This design was run with modified .lib files in place of the original ASAP7 PDK's. Gate delays, capacitances and power were changed (see the excerpt below), so these are not the results of the original ASAP7. The PDK's .lef, .gds and wire RC files are unchanged.

File: src/rtl/lib_uart_pkg.sv
`default_nettype none
// ============================================================================
// Module      : lib_uart (package)
// Description : Shared UART types: FSM state encoding and the packed
//               interfaces exchanged with the execute stage and the
//               special-register file.
// Revision    : 1.0 - initial release
// ============================================================================
package lib_uart;

    // Common state encoding for the TX and RX bit-level FSMs.
    typedef enum logic [1:0] {
        IDLE  = 2'd0,
        START = 2'd1,
        DATA  = 2'd2,
        STOP  = 2'd3
    } UART_STATE;

    // Transmit request as produced by the execute stage.
    typedef struct packed {
        logic       w_req;
        logic [7:0] w_data;
    } UART_TX_IF;

    // Receive status as consumed by the special-register file.
    typedef struct packed {
        logic       irr;
        logic [7:0] r_data;
    } UART_RX_IF;

endpackage : lib_uart
`default_nettype wire

File: src/rtl/uart_rx_core.sv
`default_nettype none
// ============================================================================
// Module      : uart_rx_core
// Description : 8N1 receiver: 2-flop synchroniser, bit-timing FSM and
//               LSB-first shift register. Emits a one-cycle valid pulse
//               with the byte when a frame ends with a good stop bit.
// Revision    : 1.0 - initial release
// ============================================================================
module uart_rx_core
    import lib_uart::*;
#(
    parameter int CLKS_PER_BIT = 234
) (
    input  logic       clk,
    input  logic       reset,
    input  logic       i_rx,
    output logic       o_valid,
    output logic [7:0] o_data
);

    localparam int              c_cnt_w = $clog2(CLKS_PER_BIT);
    localparam logic [c_cnt_w-1:0] c_last = c_cnt_w'(CLKS_PER_BIT - 1);
    localparam logic [c_cnt_w-1:0] c_half = c_cnt_w'(CLKS_PER_BIT / 2 - 1);

    logic               r_sync1;
    logic               r_rx_s;
    UART_STATE          r_state;
    UART_STATE          w_state_n;
    logic [c_cnt_w-1:0] r_cnt;
    logic [c_cnt_w-1:0] w_cnt_n;
    logic [2:0]         r_idx;
    logic [2:0]         w_idx_n;
    logic [7:0]         r_shift;
    logic [7:0]         w_shift_n;
    logic               w_valid;

    // Two-flop synchroniser; resets to the idle (high) line level.
    always_ff @(posedge clk) begin
        if (reset) begin
            r_sync1 <= 1'b1;
            r_rx_s  <= 1'b1;
        end else begin
            r_sync1 <= i_rx;
            r_rx_s  <= r_sync1;
        end
    end

    // FSM state, bit-timing counter, bit index and shift register.
    always_ff @(posedge clk) begin
        if (reset) begin
            r_state <= IDLE;
            r_cnt   <= '0;
            r_idx   <= '0;
            r_shift <= '0;
        end else begin
            r_state <= w_state_n;
            r_cnt   <= w_cnt_n;
            r_idx   <= w_idx_n;
            r_shift <= w_shift_n;
        end
    end

    // Next-state logic: start bit checked at its centre, data and stop bits
    // sampled one bit period apart so every sample lands near a bit centre.
    always_comb begin
        w_state_n = r_state;
        w_cnt_n   = r_cnt;
        w_idx_n   = r_idx;
        w_shift_n = r_shift;
        w_valid   = 1'b0;
        case (r_state)
            IDLE: begin
                w_idx_n = '0;
                if (!r_rx_s) begin
                    w_state_n = START;
                    w_cnt_n   = '0;
                end
            end
            START: begin
                if (r_cnt == c_half) begin
                    w_cnt_n   = '0;
                    w_state_n = r_rx_s ? IDLE : DATA;
                end else begin
                    w_cnt_n = r_cnt + 1'b1;
                end
            end
            DATA: begin
                if (r_cnt == c_last) begin
                    w_cnt_n   = '0;
                    w_shift_n = {r_rx_s, r_shift[7:1]};
                    w_idx_n   = r_idx + 1'b1;
                    if (r_idx == 3'd7) begin
                        w_state_n = STOP;
                    end
                end else begin
                    w_cnt_n = r_cnt + 1'b1;
                end
            end
            STOP: begin
                if (r_cnt == c_last) begin
                    // Leave mid-stop-bit so a following start edge is caught.
                    w_cnt_n   = '0;
                    w_valid   = r_rx_s;
                    w_state_n = IDLE;
                end else begin
                    w_cnt_n = r_cnt + 1'b1;
                end
            end
            default: begin
                w_state_n = IDLE;
                w_cnt_n   = '0;
            end
        endcase
    end

    assign o_valid = w_valid;
    assign o_data  = r_shift;

endmodule : uart_rx_core
`default_nettype wire

File: src/rtl/uart_io.sv
`default_nettype none
// ============================================================================
// Module      : uart_io
// Description : Byte-serial UART peripheral for the CPU core. 8N1 transmit
//               FSM, receive path with interrupt flag cleared by ack.
// Revision    : 1.0 - initial release
// ============================================================================
module uart_io
    import lib_uart::*;
#(
    parameter int CLKS_PER_BIT = 234
) (
    input  logic       clk,
    input  logic       reset,
    input  logic       w_req,
    input  logic [7:0] w_data,
    input  logic       ack,
    input  logic       uart_rx,
    output logic       uart_tx,
    output logic       w_busy,
    output logic       irr,
    output logic [7:0] r_data
);

    localparam int              c_cnt_w = $clog2(CLKS_PER_BIT);
    localparam logic [c_cnt_w-1:0] c_last = c_cnt_w'(CLKS_PER_BIT - 1);

    UART_TX_IF          w_tx_if;
    UART_RX_IF          r_rx_if;

    UART_STATE          r_tx_state;
    UART_STATE          w_tx_state_n;
    logic [c_cnt_w-1:0] r_tx_cnt;
    logic [c_cnt_w-1:0] w_tx_cnt_n;
    logic [2:0]         r_tx_idx;
    logic [2:0]         w_tx_idx_n;
    logic [7:0]         r_tx_shift;
    logic [7:0]         w_tx_shift_n;
    logic               w_tx_line_n;
    logic               r_uart_tx;
    logic               r_busy;

    logic               w_rx_valid;
    logic [7:0]         w_rx_byte;

    assign w_tx_if = '{w_req: w_req, w_data: w_data};

    // TX state, counters and registered line/busy outputs.
    always_ff @(posedge clk) begin
        if (reset) begin
            r_tx_state <= IDLE;
            r_tx_cnt   <= '0;
            r_tx_idx   <= '0;
            r_tx_shift <= '0;
            r_uart_tx  <= 1'b1;
            r_busy     <= 1'b0;
        end else begin
            r_tx_state <= w_tx_state_n;
            r_tx_cnt   <= w_tx_cnt_n;
            r_tx_idx   <= w_tx_idx_n;
            r_tx_shift <= w_tx_shift_n;
            r_uart_tx  <= w_tx_line_n;
            r_busy     <= (w_tx_state_n != IDLE);
        end
    end

    // TX next-state: requests are accepted only in IDLE; each bit lasts one
    // full bit period. The line level is decoded from the next state so the
    // output flop changes on the same edge as the state.
    always_comb begin
        w_tx_state_n = r_tx_state;
        w_tx_cnt_n   = r_tx_cnt;
        w_tx_idx_n   = r_tx_idx;
        w_tx_shift_n = r_tx_shift;
        case (r_tx_state)
            IDLE: begin
                if (w_tx_if.w_req) begin
                    w_tx_state_n = START;
                    w_tx_cnt_n   = '0;
                    w_tx_idx_n   = '0;
                    w_tx_shift_n = w_tx_if.w_data;
                end
            end
            START: begin
                if (r_tx_cnt == c_last) begin
                    w_tx_cnt_n   = '0;
                    w_tx_state_n = DATA;
                end else begin
                    w_tx_cnt_n = r_tx_cnt + 1'b1;
                end
            end
            DATA: begin
                if (r_tx_cnt == c_last) begin
                    w_tx_cnt_n   = '0;
                    w_tx_shift_n = {1'b0, r_tx_shift[7:1]};
                    w_tx_idx_n   = r_tx_idx + 1'b1;
                    if (r_tx_idx == 3'd7) begin
                        w_tx_state_n = STOP;
                    end
                end else begin
                    w_tx_cnt_n = r_tx_cnt + 1'b1;
                end
            end
            STOP: begin
                if (r_tx_cnt == c_last) begin
                    w_tx_cnt_n   = '0;
                    w_tx_state_n = IDLE;
                end else begin
                    w_tx_cnt_n = r_tx_cnt + 1'b1;
                end
            end
            default: begin
                w_tx_state_n = IDLE;
                w_tx_cnt_n   = '0;
            end
        endcase

        case (w_tx_state_n)
            START:   w_tx_line_n = 1'b0;
            DATA:    w_tx_line_n = w_tx_shift_n[0];
            default: w_tx_line_n = 1'b1;
        endcase
    end

    uart_rx_core #(
        .CLKS_PER_BIT (CLKS_PER_BIT)
    ) u_rx_core (
        .clk     (clk),
        .reset   (reset),
        .i_rx    (uart_rx),
        .o_valid (w_rx_valid),
        .o_data  (w_rx_byte)
    );

    // Receive flag and data: a completed frame takes priority over ack, and
    // an unread byte is simply overwritten.
    always_ff @(posedge clk) begin
        if (reset) begin
            r_rx_if <= '0;
        end else if (w_rx_valid) begin
            r_rx_if.irr    <= 1'b1;
            r_rx_if.r_data <= w_rx_byte;
        end else if (ack) begin
            r_rx_if.irr <= 1'b0;
        end
    end

    assign uart_tx = r_uart_tx;
    assign w_busy  = r_busy;
    assign irr     = r_rx_if.irr;
    assign r_data  = r_rx_if.r_data;

endmodule : uart_io
`default_nettype wire

File: config.mk
export PLATFORM = asap7
export DESIGN_NAME = uart_io
export DESIGN_NICKNAME = d
export VERILOG_FILES = /design/src/rtl/lib_uart_pkg.sv /design/src/rtl/uart_rx_core.sv /design/src/rtl/uart_io.sv
export SDC_FILE = /design/constraint.sdc
export NUM_CORES = 1
export LEC_CHECK = 0
export CELL_PAD_IN_SITES_DETAIL_PLACEMENT = 0
export CELL_PAD_IN_SITES_GLOBAL_PLACEMENT = 2
export CORE_UTILIZATION = 37
export CORNER = TC
export DETAILED_ROUTE_END_ITERATION = 16
export DONT_BUFFER_PORTS = 1
export PLACE_DENSITY = 0.89
export SETUP_SLACK_MARGIN = 5.0
export SYNTH_ARGS = -nofsm -noshare
export SYNTH_HDL_FRONTEND = slang
export SYNTH_SLANG_ARGS = --single-unit
export TC_NLDM_LIB_FILES = /design/modified/asap7sc7p5t_AO_RVT_TT_nldm_211120.lib /design/modified/asap7sc7p5t_INVBUF_RVT_TT_nldm_220122.lib /design/modified/asap7sc7p5t_OA_RVT_TT_nldm_211120.lib /design/modified/asap7sc7p5t_SIMPLE_RVT_TT_nldm_211120.lib /design/modified/asap7sc7p5t_SEQ_RVT_TT_nldm_220123.lib
File: constraint.sdc
# times in ps, capacitances in fF
create_clock -name clk -period 339 [get_ports clk]
set_input_delay 16.95 -clock clk [delete_from_list [all_inputs] [get_ports clk]]
set_output_delay 16.95 -clock clk [all_outputs]
set_load 1 [all_outputs]
File: asap7_excerpts/config.mk
# Excerpt of asap7/config.mk
# The design's config.mk overrides what is set with ?=.
export DONT_USE_CELLS          = *x1p*_ASAP7* *xp*_ASAP7*
export DONT_USE_CELLS          += SDF* ICG*
export IO_PLACER_H             ?= M4
export IO_PLACER_V             ?= M5
export MIN_ROUTING_LAYER       ?= M2
export MIN_CLK_ROUTING_LAYER   ?= M4
export MAX_ROUTING_LAYER       ?= M7
File: asap7_excerpts/tech.lef
# Excerpt of asap7/lef/asap7_tech_1x_201209.lef
LAYER M1
  TYPE ROUTING ;
  DIRECTION VERTICAL ;
  PITCH 0.036 ;
  WIDTH 0.018 ;
END M1
LAYER M2
  TYPE ROUTING ;
  DIRECTION HORIZONTAL ;
  WIDTH 0.018 ;
  PITCH 0.045 0.036 ;
END M2
LAYER M3
  TYPE ROUTING ;
  DIRECTION VERTICAL ;
  PITCH 0.036 ;
  WIDTH 0.018 ;
END M3
LAYER M4
  TYPE ROUTING ;
  DIRECTION HORIZONTAL ;
  PITCH 0.048 ;
  WIDTH 0.024 ;
END M4
LAYER M5
  TYPE ROUTING ;
  DIRECTION VERTICAL ;
  PITCH 0.048 ;
  WIDTH 0.024 ;
END M5
LAYER M6
  TYPE ROUTING ;
  DIRECTION HORIZONTAL ;
  PITCH 0.064 ;
  WIDTH 0.032 ;
END M6
LAYER M7
  TYPE ROUTING ;
  DIRECTION VERTICAL ;
  PITCH 0.064 ;
  WIDTH 0.032 ;
  TYPE ROUTING ;
  DIRECTION VERTICAL ;
END M7
# Excerpt of asap7/lef/asap7sc7p5t_28_R_1x_220121a.lef
SITE asap7sc7p5t
  CLASS CORE ;
  SIZE 0.054 BY 0.270 ;
END asap7sc7p5t
File: asap7_excerpts/setRC.tcl
# Excerpt of asap7/setRC.tcl
# kohm/um and fF/um, for estimates until the routed wires are extracted.
set_layer_rc -layer M2 -resistance 4.62311E-02 -capacitance 1.84542E-01
set_layer_rc -layer M3 -resistance 3.63251E-02 -capacitance 1.53955E-01
set_layer_rc -layer M4 -resistance 2.03083E-02 -capacitance 1.89434E-01
set_layer_rc -layer M5 -resistance 1.93005E-02 -capacitance 1.71593E-01
set_layer_rc -layer M6 -resistance 1.18619E-02 -capacitance 1.76146E-01
set_layer_rc -layer M7 -resistance 1.25311E-02 -capacitance 1.47030E-01
set_wire_rc -signal -resistance 3.23151E-02 -capacitance 1.73323E-01
set_wire_rc -clock -resistance 5.13971E-02 -capacitance 1.44549E-01
File: asap7_excerpts/modified/cells.lib
/* Modified .lib (not the original ASAP7 values) */
/* An excerpt, not the whole library; the values are the modified ones that the flow read. It holds,
   for a selection of cell families, the type with the most instances after synthesis of run 1. Some
   cells of the worst setup path after layout of run 1 are included. Delay tables are given for some
   arcs of that path, cut to the rows and columns near its slews and loads. Of an arc's conditions,
   only those that set its delay on the path are kept. The other tables are samples, cut to their
   first index points. Units and nominal conditions, the same in each file, are given once. Other
   cells, attributes and tables are omitted. */
/* /design/modified/asap7sc7p5t_AO_RVT_TT_nldm_211120.lib (modified) */
library (asap7sc7p5t_AO_RVT_TT_nldm_211120) {
  delay_model : table_lookup;
  capacitive_load_unit (1,ff);
  leakage_power_unit : "1pW";
  time_unit : "1ps";
  voltage_unit : "1V";
  input_threshold_pct_fall : 50;
  input_threshold_pct_rise : 50;
  nom_voltage : 0.7;
  output_threshold_pct_fall : 50;
  output_threshold_pct_rise : 50;
  slew_lower_threshold_pct_fall : 10;
  slew_lower_threshold_pct_rise : 10;
  slew_upper_threshold_pct_fall : 90;
  slew_upper_threshold_pct_rise : 90;
  lu_table_template (delay_template_7x7_x1) {
    variable_1 : input_net_transition;
    variable_2 : total_output_net_capacitance;
  }
  cell (AOI21x1_ASAP7_75t_R) {
    area : 0.11664;
    leakage_power () {
      value : 182.821;
    }
    pin (Y) {
      direction : output;
      function : "(!A1 * !B) + (!A2 * !B)";
      timing () {
        related_pin : "A1";
        timing_sense : negative_unate;
        timing_type : combinational;
        cell_rise (delay_template_7x7_x1) {
          index_1 ("5, 10");
          index_2 ("0.36, 0.72, 1.44");
          values ( \
            "12.2537, 14.5454, 18.9486", \
            "14.1242, 16.394, 20.8236" \
          );
        }
      }
    }
    pin (A1) {
      direction : input;
      capacitance : 0.912266;
      rise_capacitance : 0.901041;
      fall_capacitance : 0.912266;
    }
    pin (A2) {
      direction : input;
      capacitance : 0.789897;
      rise_capacitance : 0.789897;
      fall_capacitance : 0.789221;
    }
    pin (B) {
      direction : input;
      capacitance : 0.930183;
      rise_capacitance : 0.930183;
      fall_capacitance : 0.928568;
    }
  }
}
/* /design/modified/asap7sc7p5t_INVBUF_RVT_TT_nldm_220122.lib (modified) */
library (asap7sc7p5t_INVBUF_RVT_TT_nldm_211120) {
  lu_table_template (delay_template_7x7_x1) {
    variable_1 : input_net_transition;
    variable_2 : total_output_net_capacitance;
  }
  power_lut_template (power_template_7x7_x1) {
    variable_1 : input_transition_time;
    variable_2 : total_output_net_capacitance;
  }
  cell (BUFx2_ASAP7_75t_R) {
    area : 0.0729;
    leakage_power () {
      value : 190.996;
    }
    pin (Y) {
      direction : output;
      function : "A";
      timing () {
        related_pin : "A";
        timing_sense : positive_unate;
        timing_type : combinational;
        cell_rise (delay_template_7x7_x1) {
          index_1 ("5, 10, 20");
          index_2 ("1.44, 2.88");
          values ( \
            "15.768, 18.8551", \
            "17.4231, 20.4454", \
            "20.4311, 23.4738" \
          );
        }
      }
      internal_power () {
        related_pin : "A";
        rise_power (power_template_7x7_x1) {
          index_1 ("5, 10, 20");
          index_2 ("1.44, 2.88, 5.76");
          values ( \
            "0.189434, 0.198493, 0.206674", \
            "0.185461, 0.193768, 0.203032", \
            "0.177191, 0.182494, 0.188442" \
          );
        }
      }
    }
    pin (A) {
      direction : input;
      capacitance : 0.475508;
      rise_capacitance : 0.475508;
      fall_capacitance : 0.475465;
    }
  }
  cell (INVx1_ASAP7_75t_R) {
    area : 0.04374;
    leakage_power () {
      value : 83.3888;
    }
    pin (Y) {
      direction : output;
      function : "!A";
      timing () {
        related_pin : "A";
        timing_sense : negative_unate;
        timing_type : combinational;
        cell_fall (delay_template_7x7_x1) {
          index_1 ("20, 40");
          index_2 ("1.44, 2.88");
          values ( \
            "15.9154, 21.898", \
            "21.2089, 29.254" \
          );
        }
      }
    }
    pin (A) {
      direction : input;
      capacitance : 0.440149;
      rise_capacitance : 0.440149;
      fall_capacitance : 0.439949;
    }
  }
}
/* /design/modified/asap7sc7p5t_OA_RVT_TT_nldm_211120.lib (modified) */
library (asap7sc7p5t_OA_RVT_TT_nldm_211120) {
  lu_table_template (delay_template_7x7_x1) {
    variable_1 : input_net_transition;
    variable_2 : total_output_net_capacitance;
  }
  cell (OA21x2_ASAP7_75t_R) {
    area : 0.10206;
    leakage_power () {
      value : 213.386;
    }
    pin (Y) {
      direction : output;
      function : "(A1 * B) + (A2 * B)";
      timing () {
        related_pin : "A1";
        timing_sense : positive_unate;
        timing_type : combinational;
        cell_rise (delay_template_7x7_x1) {
          index_1 ("5, 10, 20");
          index_2 ("1.44, 2.88");
          values ( \
            "27.7661, 32.6208", \
            "29.7681, 34.6195", \
            "34.1257, 38.9034" \
          );
        }
      }
    }
    pin (A1) {
      direction : input;
      capacitance : 0.488122;
      rise_capacitance : 0.481488;
      fall_capacitance : 0.488122;
    }
    pin (A2) {
      direction : input;
      capacitance : 0.514704;
      rise_capacitance : 0.513853;
      fall_capacitance : 0.514704;
    }
    pin (B) {
      direction : input;
      capacitance : 0.503936;
      rise_capacitance : 0.503936;
      fall_capacitance : 0.497298;
    }
  }
}
/* /design/modified/asap7sc7p5t_SIMPLE_RVT_TT_nldm_211120.lib (modified) */
library (asap7sc7p5t_SIMPLE_RVT_TT_nldm_211120) {
  lu_table_template (delay_template_7x7_x1) {
    variable_1 : input_net_transition;
    variable_2 : total_output_net_capacitance;
  }
  power_lut_template (power_template_7x7_x1) {
    variable_1 : input_transition_time;
    variable_2 : total_output_net_capacitance;
  }
  cell (AND2x2_ASAP7_75t_R) {
    area : 0.08748;
    pin (Y) {
      direction : output;
      function : "(A * B)";
      timing () {
        related_pin : "B";
        timing_sense : positive_unate;
        timing_type : combinational;
        cell_rise (delay_template_7x7_x1) {
          index_1 ("5, 10");
          index_2 ("1.44, 2.88, 5.76");
          values ( \
            "31.7953, 37.7195, 48.0399", \
            "34.5089, 40.4217, 50.7054" \
          );
        }
      }
    }
    pin (A) {
      direction : input;
      capacitance : 0.347995;
      rise_capacitance : 0.347995;
      fall_capacitance : 0.338474;
    }
    pin (B) {
      direction : input;
      capacitance : 0.378952;
      rise_capacitance : 0.378738;
      fall_capacitance : 0.378952;
    }
  }
  cell (AND3x1_ASAP7_75t_R) {
    area : 0.08748;
    leakage_power () {
      value : 213.611;
    }
    pin (Y) {
      direction : output;
      function : "(A * B * C)";
      timing () {
        related_pin : "B";
        timing_sense : positive_unate;
        timing_type : combinational;
        cell_fall (delay_template_7x7_x1) {
          index_1 ("20, 40");
          index_2 ("2.88, 5.76");
          values ( \
            "44.8269, 60.3504", \
            "53.5475, 69.144" \
          );
        }
      }
    }
    pin (A) {
      direction : input;
      capacitance : 0.424624;
      rise_capacitance : 0.424153;
      fall_capacitance : 0.424624;
    }
    pin (B) {
      direction : input;
      capacitance : 0.398171;
      rise_capacitance : 0.398171;
      fall_capacitance : 0.389593;
    }
    pin (C) {
      direction : input;
      capacitance : 0.397649;
      rise_capacitance : 0.397649;
      fall_capacitance : 0.388279;
    }
  }
  cell (NAND2x1_ASAP7_75t_R) {
    area : 0.08748;
    leakage_power () {
      value : 101.271;
    }
    pin (Y) {
      direction : output;
      function : "(!A) + (!B)";
      timing () {
        related_pin : "A";
        timing_sense : negative_unate;
        timing_type : combinational;
        cell_rise (delay_template_7x7_x1) {
          index_1 ("5, 10");
          index_2 ("0.72, 1.44, 2.88");
          values ( \
            "13.8015, 17.7439, 25.4333", \
            "16.083, 20.1548, 27.8185" \
          );
        }
      }
      internal_power () {
        related_pin : "B";
        rise_power (power_template_7x7_x1) {
          index_1 ("5, 10, 20");
          index_2 ("0.72, 1.44");
          values ( \
            "0.259819, 0.270155", \
            "0.249598, 0.257695", \
            "0.239486, 0.245647" \
          );
        }
      }
    }
    pin (A) {
      direction : input;
      capacitance : 0.762441;
      rise_capacitance : 0.762441;
      fall_capacitance : 0.734558;
    }
    pin (B) {
      direction : input;
      capacitance : 0.762555;
      rise_capacitance : 0.761409;
      fall_capacitance : 0.762555;
    }
  }
  cell (NOR2x1_ASAP7_75t_R) {
    area : 0.08748;
    leakage_power () {
      value : 102.578;
    }
    pin (Y) {
      direction : output;
      function : "(!A * !B)";
      timing () {
        related_pin : "A";
        timing_sense : negative_unate;
        timing_type : combinational;
        cell_rise (delay_template_7x7_x1) {
          index_1 ("5, 10");
          index_2 ("0.72, 1.44, 2.88");
          values ( \
            "13.4844, 17.5607, 25.5911", \
            "15.669, 19.7775, 27.8496" \
          );
        }
      }
    }
    pin (A) {
      direction : input;
      capacitance : 0.941278;
      rise_capacitance : 0.905918;
      fall_capacitance : 0.941278;
    }
    pin (B) {
      direction : input;
      capacitance : 0.956149;
      rise_capacitance : 0.956149;
      fall_capacitance : 0.953827;
    }
  }
  cell (OR3x1_ASAP7_75t_R) {
    area : 0.08748;
    leakage_power () {
      value : 202.512;
    }
    pin (Y) {
      direction : output;
      function : "(A) + (B) + (C)";
    }
    pin (A) {
      direction : input;
      capacitance : 0.585594;
      rise_capacitance : 0.585594;
      fall_capacitance : 0.583518;
    }
    pin (B) {
      direction : input;
      capacitance : 0.547531;
      rise_capacitance : 0.536326;
      fall_capacitance : 0.547531;
    }
    pin (C) {
      direction : input;
      capacitance : 0.547815;
      rise_capacitance : 0.535563;
      fall_capacitance : 0.547815;
    }
  }
  cell (OR4x2_ASAP7_75t_R) {
    area : 0.11664;
    pin (Y) {
      direction : output;
      function : "(A) + (B) + (C) + (D)";
      timing () {
        related_pin : "D";
        timing_sense : positive_unate;
        timing_type : combinational;
        cell_fall (delay_template_7x7_x1) {
          index_1 ("20, 40");
          index_2 ("1.44, 2.88");
          values ( \
            "49.7966, 54.6397", \
            "53.26, 58.1157" \
          );
        }
      }
    }
    pin (A) {
      direction : input;
      capacitance : 0.588309;
      rise_capacitance : 0.588309;
      fall_capacitance : 0.587305;
    }
    pin (B) {
      direction : input;
      capacitance : 0.546061;
      rise_capacitance : 0.534459;
      fall_capacitance : 0.546061;
    }
    pin (C) {
      direction : input;
      capacitance : 0.542841;
      rise_capacitance : 0.531576;
      fall_capacitance : 0.542841;
    }
    pin (D) {
      direction : input;
      capacitance : 0.560081;
      rise_capacitance : 0.547901;
      fall_capacitance : 0.560081;
    }
  }
  cell (XNOR2x2_ASAP7_75t_R) {
    area : 0.16038;
    leakage_power () {
      value : 416.305;
    }
    pin (Y) {
      direction : output;
      function : "(A * B) + (!A * !B)";
      timing () {
        related_pin : "B";
        timing_sense : negative_unate;
        timing_type : combinational;
        when : "!A";
        cell_rise (delay_template_7x7_x1) {
          index_1 ("10, 20");
          index_2 ("1.44, 2.88, 5.76");
          values ( \
            "29.7374, 33.0178, 39.0257", \
            "32.7222, 36.0274, 42.0367" \
          );
        }
      }
    }
    pin (A) {
      direction : input;
      capacitance : 0.885116;
      rise_capacitance : 0.881238;
      fall_capacitance : 0.885116;
    }
    pin (B) {
      direction : input;
      capacitance : 0.855717;
      rise_capacitance : 0.855717;
      fall_capacitance : 0.760551;
    }
  }
}
/* /design/modified/asap7sc7p5t_SEQ_RVT_TT_nldm_220123.lib (modified) */
library (asap7sc7p5t_SEQ_RVT_TT_nldm_220123) {
  lu_table_template (delay_template_7x7) {
    variable_1 : input_net_transition;
    variable_2 : total_output_net_capacitance;
  }
  power_lut_template (passive_power_template_7x1) {
    variable_1 : input_transition_time;
  }
  cell (DFFHQNx1_ASAP7_75t_R) {
    area : 0.2916;
    leakage_power () {
      value : 289.469;
    }
    pin (QN) {
      direction : output;
      function : "IQN";
      timing () {
        related_pin : "CLK";
        timing_sense : non_unate;
        timing_type : rising_edge;
        cell_rise (delay_template_7x7) {
          index_1 ("40, 80");
          index_2 ("0.72, 1.44, 2.88, 5.76");
          values ( \
            "57.2704, 62.1524, 70.0953, 83.3979", \
            "64.7174, 69.5804, 77.5282, 90.8352" \
          );
        }
      }
    }
    pin (CLK) {
      direction : input;
      capacitance : 0.441504;
      rise_capacitance : 0.441254;
      fall_capacitance : 0.441504;
      internal_power () {
        when : "(!D * !QN)";
        fall_power (passive_power_template_7x1) {
          index_1 ("5, 10");
          values ( \
            "0.70582, 0.701598" \
          );
        }
      }
    }
    pin (D) {
      direction : input;
      capacitance : 0.519704;
      rise_capacitance : 0.519704;
      fall_capacitance : 0.516807;
    }
    ff (IQN,IQNN) {
      clocked_on : "CLK";
      next_state : "!D";
    }
  }
}
Results with the modified .lib:
Word-level counts from Yosys, hierarchy flattened
Cells that the tools add are included.
{"block": "totals", "ff_bits": 55, "output_inout_bits": 11, "word_cells": 84, "in_bits": 13}
{"block": "classes", "n_reduce_logical": 12, "mux": 33, "n_eq_ne": 20, "add_sub_neg": 4}
{"cell": "8-bit two-way mux", "count": 7}
{"cell": "8-bit case mux with 2 select lines", "count": 2}
{"cell": "8-bit case mux with 3 select lines", "count": 1}
{"cell": "2-bit two-way mux", "count": 11}
{"cell": "8-bit by 1-bit adder with 8-bit output (second input constant)", "count": 2}
{"cell": "8-bit == test (second input constant)", "count": 2}
{"cell": "2-bit case mux with 4 select lines", "count": 2}
{"cell": "3-bit case mux with 2 select lines", "count": 2}
{"cell": "2-bit == test (second input constant)", "count": 5}
{"cell": "3-bit two-way mux", "count": 3}
{"cell": "8-bit by 7-bit == test with 1-bit output (second input constant)", "count": 1}
{"cell": "2-bit by 1-bit inequality test with 1-bit output (second input constant)", "count": 4}
{"cell": "2-bit nonzero test", "count": 4}
{"cell": "3-bit by 1-bit adder with 3-bit output (second input constant)", "count": 2}
{"cell": "2-bit by 1-bit == test with 1-bit output (second input constant)", "count": 3}
{"cell": "3-bit == test (second input constant)", "count": 2}
{"cell": "2-bit inequality test (second input constant)", "count": 3}
{"cell": "5-bit AND reduction", "count": 1}
{"cell": "2-bit zero test", "count": 2}
{"cell": "1-bit two-way mux", "count": 4}
{"cell": "2-bit AND reduction", "count": 2}
{"cell": "3-bit AND reduction", "count": 1}
{"cell": "3-bit OR reduction", "count": 1}
{"cell": "1-bit case mux with 2 select lines", "count": 1}
{"cell": "2-bit OR reduction", "count": 1}

Longest topological paths before layout
Gate-level depths: netlist of run 1.
{"block": "logic_depth", "ltp_word": 6, "depth_mapped": 9, "mapped_depth_nobuf": 6}

Modules after synthesis
A second synthesis of run 1 with hierarchy kept.
{"block": "unflattened", "cells_unflattened": 350, "area_unflattened_um2": 42.792}
{"module": "uart_io", "cells_each": 204, "n_inst": 1, "area_per_inst_um2": 24.888, "seq_area_each_um2": 9.331}
{"module": "uart_rx_core", "cells_each": 146, "n_inst": 1, "area_per_inst_um2": 17.904, "seq_area_each_um2": 6.707}

Worst setup path after synthesis of run 1
Ideal clock, no wire load.
{"block": "synth_path", "path_kind": "register to register", "from": "register u_rx_core.r_cnt[0]", "to": "register r_data[6] (netlist name)", "slack_ps": -15.8, "path_buffers": 3, "path_stages_with_launch": 10, "setup_ps": 4.8, "t_arrival_ps": 350.1, "synth_period_minus_slack_ps": 354.8, "required_time_ps": 334.2, "cell_sequence": "DFFHQNx1 > INVx1 > AND4x2 > AND2x4 > AND4x1 > BUFx6f > BUFx12f > NAND2x1 > OA211x2 > BUFx6f"}
{"block": "synth_via", "elab_chain_len": 3}
{"item": "start, declared", "line_no": "uart_rx_core.sv:29", "source": "logic [c_cnt_w-1:0] r_cnt;"}
{"item": "start signal, assigned", "line_no": "uart_rx_core.sv:57", "source": "r_cnt <= w_cnt_n;"}
{"item": "8-bit == test", "line_no": "uart_rx_core.sv:100", "source": "if (r_cnt == c_last) begin"}
{"item": "1-bit two-way mux", "line_no": "uart_rx_core.sv:100"}
{"item": "1-bit two-way mux", "line_no": "uart_rx_core.sv:71", "source": "case (r_state)"}
Every way passes these cells.
A chain may end at the register's enable or synchronous reset.

Worst setup path in the final report of run 1
{"block": "layout_path", "from": "register u_rx_core.r_rx_s", "to": "register u_rx_core.r_cnt[7]"}
{"block": "layout_via", "elab_chain_len": 1}
{"item": "start, declared", "line_no": "uart_rx_core.sv:26", "source": "logic r_rx_s;"}
{"item": "start signal, assigned", "line_no": "uart_rx_core.sv:44", "source": "r_rx_s <= r_sync1;"}
{"item": "2-bit inequality test (no source line)"}
Every way passes these cells.

Cells and area after synthesis of run 1, for the excerpt's cell types
{"cell": "DFFHQNx1", "count": 55, "total_area_um2": 16.038}
{"cell": "NAND2x1", "count": 43, "total_area_um2": 3.762}
{"cell": "INVx1", "count": 40, "total_area_um2": 1.750}
{"cell": "BUFx2", "count": 38, "total_area_um2": 2.770}
{"cell": "OA21x2", "count": 24, "total_area_um2": 2.449}
{"cell": "OR3x1", "count": 19, "total_area_um2": 1.662}
{"cell": "NOR2x1", "count": 16, "total_area_um2": 1.400}
{"cell": "AND3x1", "count": 13, "total_area_um2": 1.137}
{"cell": "AOI21x1", "count": 9, "total_area_um2": 1.050}
{"cell": "XNOR2x2", "count": 4, "total_area_um2": 0.642}
{"cell": "AND2x2", "count": 4, "total_area_um2": 0.350}
{"cell": "OR4x2", "count": 1, "total_area_um2": 0.117}
{"cell": "types not in the excerpt (16)", "count": 68, "total_area_um2": 7.582}
{"cell": "total", "count": 334, "total_area_um2": 40.707}

Cell delays on the worst setup path of the routed design of run 1
Extracted parasitics: loads include the wires, and delays are computed at the effective capacitance, not at the whole load.
{"block": "layout_path_start", "path_kind": "register to register", "launch_clock_arrival_ps": 52.4}
{"cell": "DFFHQNx1", "pins": "CLK->QN", "edges": "rise->rise", "input_wire_delay_ps": 0.0, "input_transition_ps": 46.5, "fanout": 3, "load_cap_fF": 2.09, "arc_delay_ps": 66.8, "t_out_ps": 119.2}
{"cell": "INVx1", "pins": "A->Y", "edges": "rise->fall", "input_wire_delay_ps": 0.2, "input_transition_ps": 30.8, "fanout": 3, "load_cap_fF": 1.48, "arc_delay_ps": 18.9, "t_out_ps": 138.4}
{"cell": "AND3x1", "pins": "B->Y", "edges": "fall->fall", "input_wire_delay_ps": 0.1, "input_transition_ps": 20.8, "fanout": 5, "load_cap_fF": 3.38, "arc_delay_ps": 47.5, "t_out_ps": 186.1}
{"cell": "OR5x1", "pins": "E->Y", "edges": "fall->fall", "input_wire_delay_ps": 0.6, "input_transition_ps": 44.3, "fanout": 5, "load_cap_fF": 3.48, "arc_delay_ps": 68.2, "t_out_ps": 254.9}
{"cell": "OR4x2", "pins": "D->Y", "edges": "fall->fall", "input_wire_delay_ps": 0.6, "input_transition_ps": 38.1, "fanout": 2, "load_cap_fF": 1.27, "arc_delay_ps": 52.3, "t_out_ps": 307.8}
{"cell": "XNOR2x2", "pins": "B->Y", "edges": "fall->rise", "input_wire_delay_ps": 0.1, "input_transition_ps": 16.6, "fanout": 1, "load_cap_fF": 0.43, "arc_delay_ps": 29.4, "t_out_ps": 337.3}
{"cell": "AND2x2", "pins": "B->Y", "edges": "rise->rise", "input_wire_delay_ps": 0.0, "input_transition_ps": 8.3, "fanout": 1, "load_cap_fF": 0.55, "arc_delay_ps": 29.9, "t_out_ps": 367.3}
{"block": "layout_capture", "t_arrival_ps": 367.3, "required_time_ps": 384.5, "slack_ps": 17.1}

Results with the modified .lib:
==> metrics.csv, run 1 <==
stage;metric;value;unit
logic_synthesis;Seq cells post-synth;55;
route;routed wire length per instance;1.52;um
timing;final-report setup violation count;0;
logic_synthesis;cell type contributing the most total cell area after synthesis;DFFHQNx1_ASAP7_75t_R;
floorplan;starting utilization of the core area;38.1;%
route;TritonRoute pass-1 iters;3;
placed_design;PortBufs;0;
route;drt total wl;615;um
setup_path;capture instance of the worst register-to-register path;u_rx_core.r_cnt[7]$_SDFFE_PP0P_;
logic_synthesis;combinational family with the most area after synthesis;simple AND/OR/NAND/NOR gates;
floorplan;area of the die;156;sq um
clock_network;TritonCTS Buffers;5;
global_route;number of global-route vias before repair;2357;
global_route;global-route wire length before repair;1030;um
power_and_ir_drop;Leak;56.1;nW
logic_synthesis;share of the synthesized area in compound gates (AO/OA/AOI/OAI);20.0;%
finish;Area Growth Syn to Fin;6.56;%
timing;max-slew headroom at the worst pin;65.0;%
worst_hold_path;class of the most critical hold timing path;in2reg;
clock_network;H-tree lvl count;2;
floorplan;width of the die;12.5;um
floorplan;Die H;12.5;um
route;M2 Wirelength;277;um
global_route;pin count of the biggest net entering global routing;25;
placed_design;Post-Place Cells;384;
logic_synthesis;number of warnings printed during yosys synthesis;1;
floorplan;total I/O pin count;24;
placed_design;final weighted congestion in routability-driven placement;0.522;
finish;share of final-layout standard cells stronger than drive strength 1;32.8;%
setup_path;kind of capture point of the worst setup path;flop;
logic_synthesis;number of distinct standard cells referenced by the synthesized netlist;28;
floorplan;number of placement rows;38;
power_and_ir_drop;power density over cell area;8860;nW/um^2
clock_network;clock tree root driver cell;BUFx2_ASAP7_75t_R;
job;number of maximum-capacitance constraint violations;0;
setup_path;signal arrival time at the worst endpoint;367;ps
setup_path;endpoint required time on the critical path;384;ps
logic_synthesis;synthesized instance count;334;
global_route;total routing resource utilization after global routing;5.01;%
timing;setup repair after global routing missed its margin;false;
setup_path;Critical Path Start;u_rx_core.r_rx_s$_SDFF_PP1_;
finish;total number of nets in the final design;341;
finish;total inserted antenna cells;0;
route;initial DRC count;22;
logic_synthesis;post-synthesis sequential area ratio;39.4;%
status;run status;finished clean;
logic_synthesis;arithmetic-cell share of the synthesized area counting full adders, half adders and majority gates;0;%
timing;setup clock skew after layout;8.95;ps
timing;final critical-path share of the clock period;94.9;%
power_and_ir_drop;VDD IR-drop max;2.94;mV
placed_design;post-detailed-placement half-perimeter wirelength;430;um
clock_network;register clock-pin slew on the reported worst setup and hold paths;46;ps
setup_path;logic depth of the worst register-to-register path;6;
clock_network;number of sinks on the clock net;55;
route;DRC violations left;0;
finish;Final Instance Count excl. Fillers;405;
logic_synthesis;area share of xor/xnor cells in the synthesized design;1.58;%
setup_path;internal reg-to-reg setup slack;17;ps
finish;most common library cell in the layout ignoring fill and taps;DFFHQNx1_ASAP7_75t_R;
setup_path;sort of element at the start of the critical path;flop;
logic_synthesis;proportion of netlist area held by the largest area contributor;39.4;%
route;M4 layer wire length in the routed design;31;um
timing;Hold Violations, Final;0;
setup_path;maximum fanout along the worst path;5;
route;M3 wirelength from detailed routing;293;um
clock_network;clock tree from TritonCTS;built;
logic_synthesis;Syn Area/Cell;0.122;sq um
setup_path;Crit Path Class;reg2reg;
logic_synthesis;simple-gate area share of the yosys netlist;26.1;%
route;Via density;6.17;
clock_network;Clock Latency Late Sink;57;ps
finish;most frequent cells in the layout;DFFHQNx1_ASAP7_75t_R, NAND2x1_ASAP7_75t_R, INVx1_ASAP7_75t_R;
route;count of vias placed by the detailed router;2500;
finish;count of fill cells added during filler insertion;535;
floorplan;Floorplan Core Area;107;sq um
logic_synthesis;synthesized cell area;40.7;sq um
setup_path;critical path capture point;u_rx_core.r_cnt[7]$_SDFFE_PP0P_;
timing;fmax;3.11;GHz
global_route;GR Overflow Total;0;
logic_synthesis;largest cells by area after synthesis;DFFHQNx1_ASAP7_75t_R, NAND2x1_ASAP7_75t_R, BUFx2_ASAP7_75t_R;
clock_network;maximum number of buffers from clock root to sink;2;
logic_synthesis;syn nets;347;
timing;final period demand of the worst path;322;ps
route;final antenna-violating net count;0;
setup_path;worst flop-to-flop path startpoint;u_rx_core.r_rx_s$_SDFF_PP1_;
timing;hold slack final;4.69;ps
timing;transition time at the pin with the least slew margin;112;ps
timing;final slew viol count;0;
-- worst min-delay path by stage --
stage          startpoint                              end  slack, ps  depth (start not counted)
2_1_floorplan     uart_rx     u_rx_core.r_sync1$_SDFF_PP1_         28                          1
3_3_place_gp        reset         r_tx_idx[0]$_SDFFE_PP0P_         18                          1
3_5_place_dp        reset  u_rx_core.r_idx[2]$_SDFFE_PP0P_         19                          1
4_1_cts             w_req         r_tx_cnt[0]$_SDFFE_PP0P_          2                          3
5_1_grt             w_req         r_tx_cnt[0]$_SDFFE_PP0P_        0.5                          3
6_report            w_req         r_tx_cnt[0]$_SDFFE_PP0P_          5                          3
-- layer usage --
metal,vias to the layer above,global-route usage (%),share of wire (%)
M1,1062,-,-
M2,1357,11.7,45
M3,68,9.91,48
M4,13,1.39,5.0
M5,0,1.46,2.1
M6,0,0,0
M7,-,0,0
-- flip-flops by register name, indices dropped and copies added (netlist names) --
signal and flops:
r_tx_state 2, irr 1, u_rx_core.o_data 8, u_rx_core.r_sync1 1, u_rx_core.r_rx_s 1, u_rx_core.r_cnt 8, u_rx_core.r_state 2, uart_tx 1
u_rx_core.r_idx 3, r_tx_shift 8, r_data 8, r_tx_idx 3, r_tx_cnt 8, w_busy 1
-- cells in the mapped netlist --
library cell	count
OR4x2_ASAP7_75t_R	1
OR3x1_ASAP7_75t_R	19
AOI21x1_ASAP7_75t_R	9
INVx2_ASAP7_75t_R	3
NOR2x1_ASAP7_75t_R	16
DFFHQNx1_ASAP7_75t_R	55
OR4x1_ASAP7_75t_R	5
AND4x2_ASAP7_75t_R	3
OAI21x1_ASAP7_75t_R	6
BUFx12f_ASAP7_75t_R	1
AOI211x1_ASAP7_75t_R	2
AO211x2_ASAP7_75t_R	1
INVx1_ASAP7_75t_R	40
NAND2x1_ASAP7_75t_R	43
AND2x4_ASAP7_75t_R	1
AO22x1_ASAP7_75t_R	1
OA21x2_ASAP7_75t_R	24
BUFx6f_ASAP7_75t_R	2
AO21x1_ASAP7_75t_R	9
AND4x1_ASAP7_75t_R	2
XNOR2x2_ASAP7_75t_R	4
AO32x1_ASAP7_75t_R	2
AND3x1_ASAP7_75t_R	13
BUFx2_ASAP7_75t_R	38
OR2x2_ASAP7_75t_R	10
OR5x1_ASAP7_75t_R	1
AND2x2_ASAP7_75t_R	4
OA211x2_ASAP7_75t_R	19
-- worst max-delay path: stages (launching register included) --
cell and delay [ps]:
DFFHQNx1_ASAP7_75t_R 67, INVx1_ASAP7_75t_R 19, AND3x1_ASAP7_75t_R 48, OR5x1_ASAP7_75t_R 68
OR4x2_ASAP7_75t_R 52, XNOR2x2_ASAP7_75t_R 29, AND2x2_ASAP7_75t_R 30
-- cell type report --
cell class | instances | area [sq um] | share of cell area [%]
clock inverters | 3 | 0.991 | 2.29
well taps | 76 | 2.22 | 5.11
inverters | 43 | 1.92 | 4.44
repair buffers | 28 | 2.35 | 5.41
clock buffers | 5 | 0.365 | 0.840
flip-flops and latches | 55 | 16.0 | 37.0
multi-input cells | 195 | 19.5 | 44.9
-- kinds of logic after synthesis --
group	Yosys count
simple gates	118
compound gates	73
xor+xnor	4
buf+inv	84
flops	55
-- repair_timing --
action                                  4_1_cts  5_1_grt
hold buffers                                  9        0
setup buffers                                 0        4
hold endpoints to repair                     27        0
endpoints found under the setup margin        0       15
resized for setup                             0        3
-- power by group --
part | switching (mW) | internal (mW)
logic | 0.0216 | 0.0267
registers | 0.00287 | 0.242
clock network | 0.0652 | 0.0259
total | 0.0897 | 0.295
-- metrics by stage --
step / utilization [%] / area (sq um) / TNS [ps] / worst slack (ps) / total power, mW
floorplan: - / 40.7 / -13.2 / -13.2 / 0.297
global placement: 38.3 / 40.9 / 0 / 12.4 / 0.300
detailed placement: 38.3 / 40.9 / 0 / 5.81 / 0.300
CTS: 40.1 / 42.9 / 0 / 5.09 / 0.387
global route: 40.6 / 43.4 / 0 / 7.62 / 0.395
finish: 40.6 / 43.4 / 0 / 17.1 / 0.384
Power figures use the tool's default switching activity.
==> inputs of run 2 (changes only) <==
--- a/config.mk
+++ b/config.mk
@@ -5,13 +5,11 @@
 export SDC_FILE = /design/constraint.sdc
 export NUM_CORES = 1
 export LEC_CHECK = 0
-export CELL_PAD_IN_SITES_DETAIL_PLACEMENT = 0
-export CELL_PAD_IN_SITES_GLOBAL_PLACEMENT = 2
-export CORE_UTILIZATION = 37
+export CORE_UTILIZATION = 40
 export CORNER = TC
 export DETAILED_ROUTE_END_ITERATION = 16
 export DONT_BUFFER_PORTS = 1
-export PLACE_DENSITY = 0.89
+export PLACE_DENSITY = 0.71
 export SETUP_SLACK_MARGIN = 5.0
 export SYNTH_ARGS = -nofsm -noshare
 export SYNTH_HDL_FRONTEND = slang
Results with the modified .lib:
==> metrics.csv, run 2 (same netlist as run 1, synthesis figures left out) <==
stage;metric;value;unit;change
timing;final-report setup violation count;0;;unchanged
route;initial DRC count;55;;+150%
setup_path;Crit Path Class;reg2reg;;
clock_network;maximum number of buffers from clock root to sink;2;;unchanged
global_route;pin count of the biggest net entering global routing;25;;unchanged
timing;Post-Route Setup TNS;0;ps;unchanged
route;final antenna-violating net count;0;;unchanged
timing;fmax;3.09;GHz;-0.50%
placed_design;instance area after placement;40.8;sq um;-0.36%
placed_design;Post-Place Cells;381;;-0.78%
floorplan;number of placement rows;37;;-2.6%
route;routed wire length per instance;1.45;um;-4.4%
setup_path;Critical Path Start;r_tx_cnt[1]$_SDFFE_PP0P_;;
clock_network;clock tree root driver cell;BUFx2_ASAP7_75t_R;;
timing;post-route worst setup slack;15.5;ps;-1.61 ps
finish;Final Instance Count excl. Fillers;403;;-0.49%
floorplan;Die H;12.1;um;-3.2%
setup_path;signal arrival time at the worst endpoint;361;ps;-6 ps
placed_design;post-placement worst setup slack;2.58;ps;-3.23 ps
timing;max-slew headroom at the worst pin;65.3;%;+0.32 points
setup_path;sort of element at the start of the critical path;flop;;
placed_design;post-detailed-placement half-perimeter wirelength;417;um;-3.1%
floorplan;starting utilization of the core area;40.6;%;+2.5 points
timing;final slew viol count;0;;unchanged
global_route;total routing resource utilization after global routing;4.95;%;-0.063 points
finish;post-route cell area;43.4;sq um;+0.10%
clock_network;H-tree lvl count;2;;unchanged
power_and_ir_drop;PnR Total Power;413;uW;+7.5%
timing;setup repair after global routing missed its margin;true;;
route;M2 Wirelength;251;um;-9.4%
floorplan;width of the die;12.1;um;-3.2%
setup_path;critical path capture point;r_tx_idx[2]$_SDFFE_PP0P_;;
clock_network;number of sinks on the clock net;55;;unchanged
route;M3 wirelength from detailed routing;276;um;-5.8%
route;TritonRoute pass-1 iters;4;;+1
setup_path;maximum fanout along the worst path;10;;+5
timing;transition time at the pin with the least slew margin;111;ps;-1.01 ps
timing;final critical-path share of the clock period;95.4;%;+0.48 points
timing;hold slack final;5.15;ps;+0.464 ps
timing;setup clock skew after layout;6.11;ps;-2.84 ps
timing;final period demand of the worst path;323;ps;+1.61 ps
placed_design;final weighted congestion in routability-driven placement;0.533;;+2.1%
global_route;GR Overflow Total;0;;unchanged
finish;most frequent cells in the layout;DFFHQNx1_ASAP7_75t_R, NAND2x1_ASAP7_75t_R, INVx1_ASAP7_75t_R;;
global_route;number of global-route vias before repair;2319;;-1.6%
finish;Post-Route Utilization;43.3;%;+2.7 points
setup_path;capture instance of the worst register-to-register path;r_tx_idx[2]$_SDFFE_PP0P_;;
clock_network;TritonCTS Buffers;5;;unchanged
worst_hold_path;number of cells traversed by the worst hold path;3;;unchanged
clock_network;Clock Latency Late Sink;54;ps;-2 ps
setup_path;kind of capture point of the worst setup path;flop;;
job;number of maximum-capacitance constraint violations;0;;unchanged
clock_network;clock tree from TritonCTS;built;;
finish;total number of nets in the final design;341;;unchanged
finish;share of final-layout standard cells stronger than drive strength 1;32.5;%;-0.30 points
finish;most common library cell in the layout ignoring fill and taps;DFFHQNx1_ASAP7_75t_R;;
setup_path;endpoint required time on the critical path;377;ps;-8 ps
route;Via density;6.19;;+0.21%
setup_path;logic depth of the worst register-to-register path;6;;unchanged
finish;Area Growth Syn to Fin;6.66;%;
placed_design;PortBufs;0;;unchanged
clock_network;register clock-pin slew on the reported worst setup and hold paths;46;ps;about the same
power_and_ir_drop;Leak;56.5;nW;+0.80%
finish;count of fill cells added during filler insertion;473;;-12%
setup_path;worst flop-to-flop path startpoint;r_tx_cnt[1]$_SDFFE_PP0P_;;
floorplan;total I/O pin count;24;;unchanged
timing;Hold Violations, Final;0;;unchanged
setup_path;internal reg-to-reg setup slack;16;ps;-2 ps
route;drt total wl;585;um;-4.9%
route;M4 layer wire length in the routed design;38;um;+23%
power_and_ir_drop;VDD IR-drop max;3.25;mV;+11%
power_and_ir_drop;power density over cell area;9520;nW/um^2;+7.4%
finish;total inserted antenna cells;0;;unchanged
floorplan;area of the die;146;sq um;-6.3%
route;DRC violations left;0;;unchanged
floorplan;Floorplan Core Area;100;sq um;-6.2%
worst_hold_path;class of the most critical hold timing path;in2reg;;
global_route;global-route wire length before repair;998;um;-2.8%
status;run status;finished clean;;
route;count of vias placed by the detailed router;2493;;-0.28%
[run 2: cell count changes in the layout (fill, tap and decap cells not counted)]
cell,before,now
AND3x1_ASAP7_75t_R,13,12
BUFx2_ASAP7_75t_R,14,15
CKINVDCx5p33_ASAP7_75t_R,2,1
CKINVDCx9p33_ASAP7_75t_R,0,1
BUFx24_ASAP7_75t_R,0,1
AND3x2_ASAP7_75t_R,0,1
NAND2x2_ASAP7_75t_R,1,0
OR3x2_ASAP7_75t_R,1,0
BUFx3_ASAP7_75t_R,18,17
NAND2x1_ASAP7_75t_R,42,43
CKINVDCx10_ASAP7_75t_R,1,0
OR3x1_ASAP7_75t_R,18,19
[run 2: per-layer routing]
metal / share of wire (%) / vias to the layer above / GRT usage (%)
M1: - / 1062 / -
M2: 43 / 1328 / 11.4
M3: 47 / 87 / 9.71
M4: 6.5 / 16 / 1.38
M5: 3.2 / 0 / 1.70
M6: 0 / 0 / 0
M7: 0 / - / 0
[run 2: worst min-delay path by stage]
stage	from	endpoint
global route	w_req	r_tx_cnt[0]$_SDFFE_PP0P_
CTS	w_req	r_tx_cnt[0]$_SDFFE_PP0P_
detailed placement	reset	r_tx_idx[0]$_SDFFE_PP0P_
floorplan	uart_rx	u_rx_core.r_sync1$_SDFF_PP1_
global placement	reset	r_tx_idx[0]$_SDFFE_PP0P_
finish	w_req	r_tx_cnt[0]$_SDFFE_PP0P_
[run 2: report_power, final]
part | internal, mW | total [mW] | switching (mW)
clock | 0.0552 | 0.120 | 0.0647
combinational | 0.0270 | 0.0487 | 0.0217
sequential | 0.242 | 0.245 | 0.00270
[run 2: layout make-up]
cell class	instances	area, sq um	area share [%]
Sequential cell	55	16.0	36.9
Clock inverter	2	0.729	1.68
Tap cell	74	2.16	4.97
Timing Repair Buffer	28	2.33	5.37
Multi-Input combinational cell	195	19.4	44.8
Inverter	43	1.92	4.43
Clock buffer	6	0.802	1.85
[run 2: what timing repair did]
| item | CTS | global route |
|---|---|---|
| pin swaps | 2 | 1 |
| resized for setup | 0 | 2 |
| setup buffers | 2 | 2 |
| hold buffers | 10 | 0 |
| setup endpoints to repair | 8 | 16 |
| hold endpoints to repair | 28 | 0 |
[run 2: worst max-delay path, stage by stage, from the launching register on]
cell                  delay (ps)
DFFHQNx1_ASAP7_75t_R          68
INVx1_ASAP7_75t_R             19
OR4x1_ASAP7_75t_R             56
OR3x1_ASAP7_75t_R             61
OR3x1_ASAP7_75t_R             44
NAND2x1_ASAP7_75t_R           17
AND3x1_ASAP7_75t_R            43
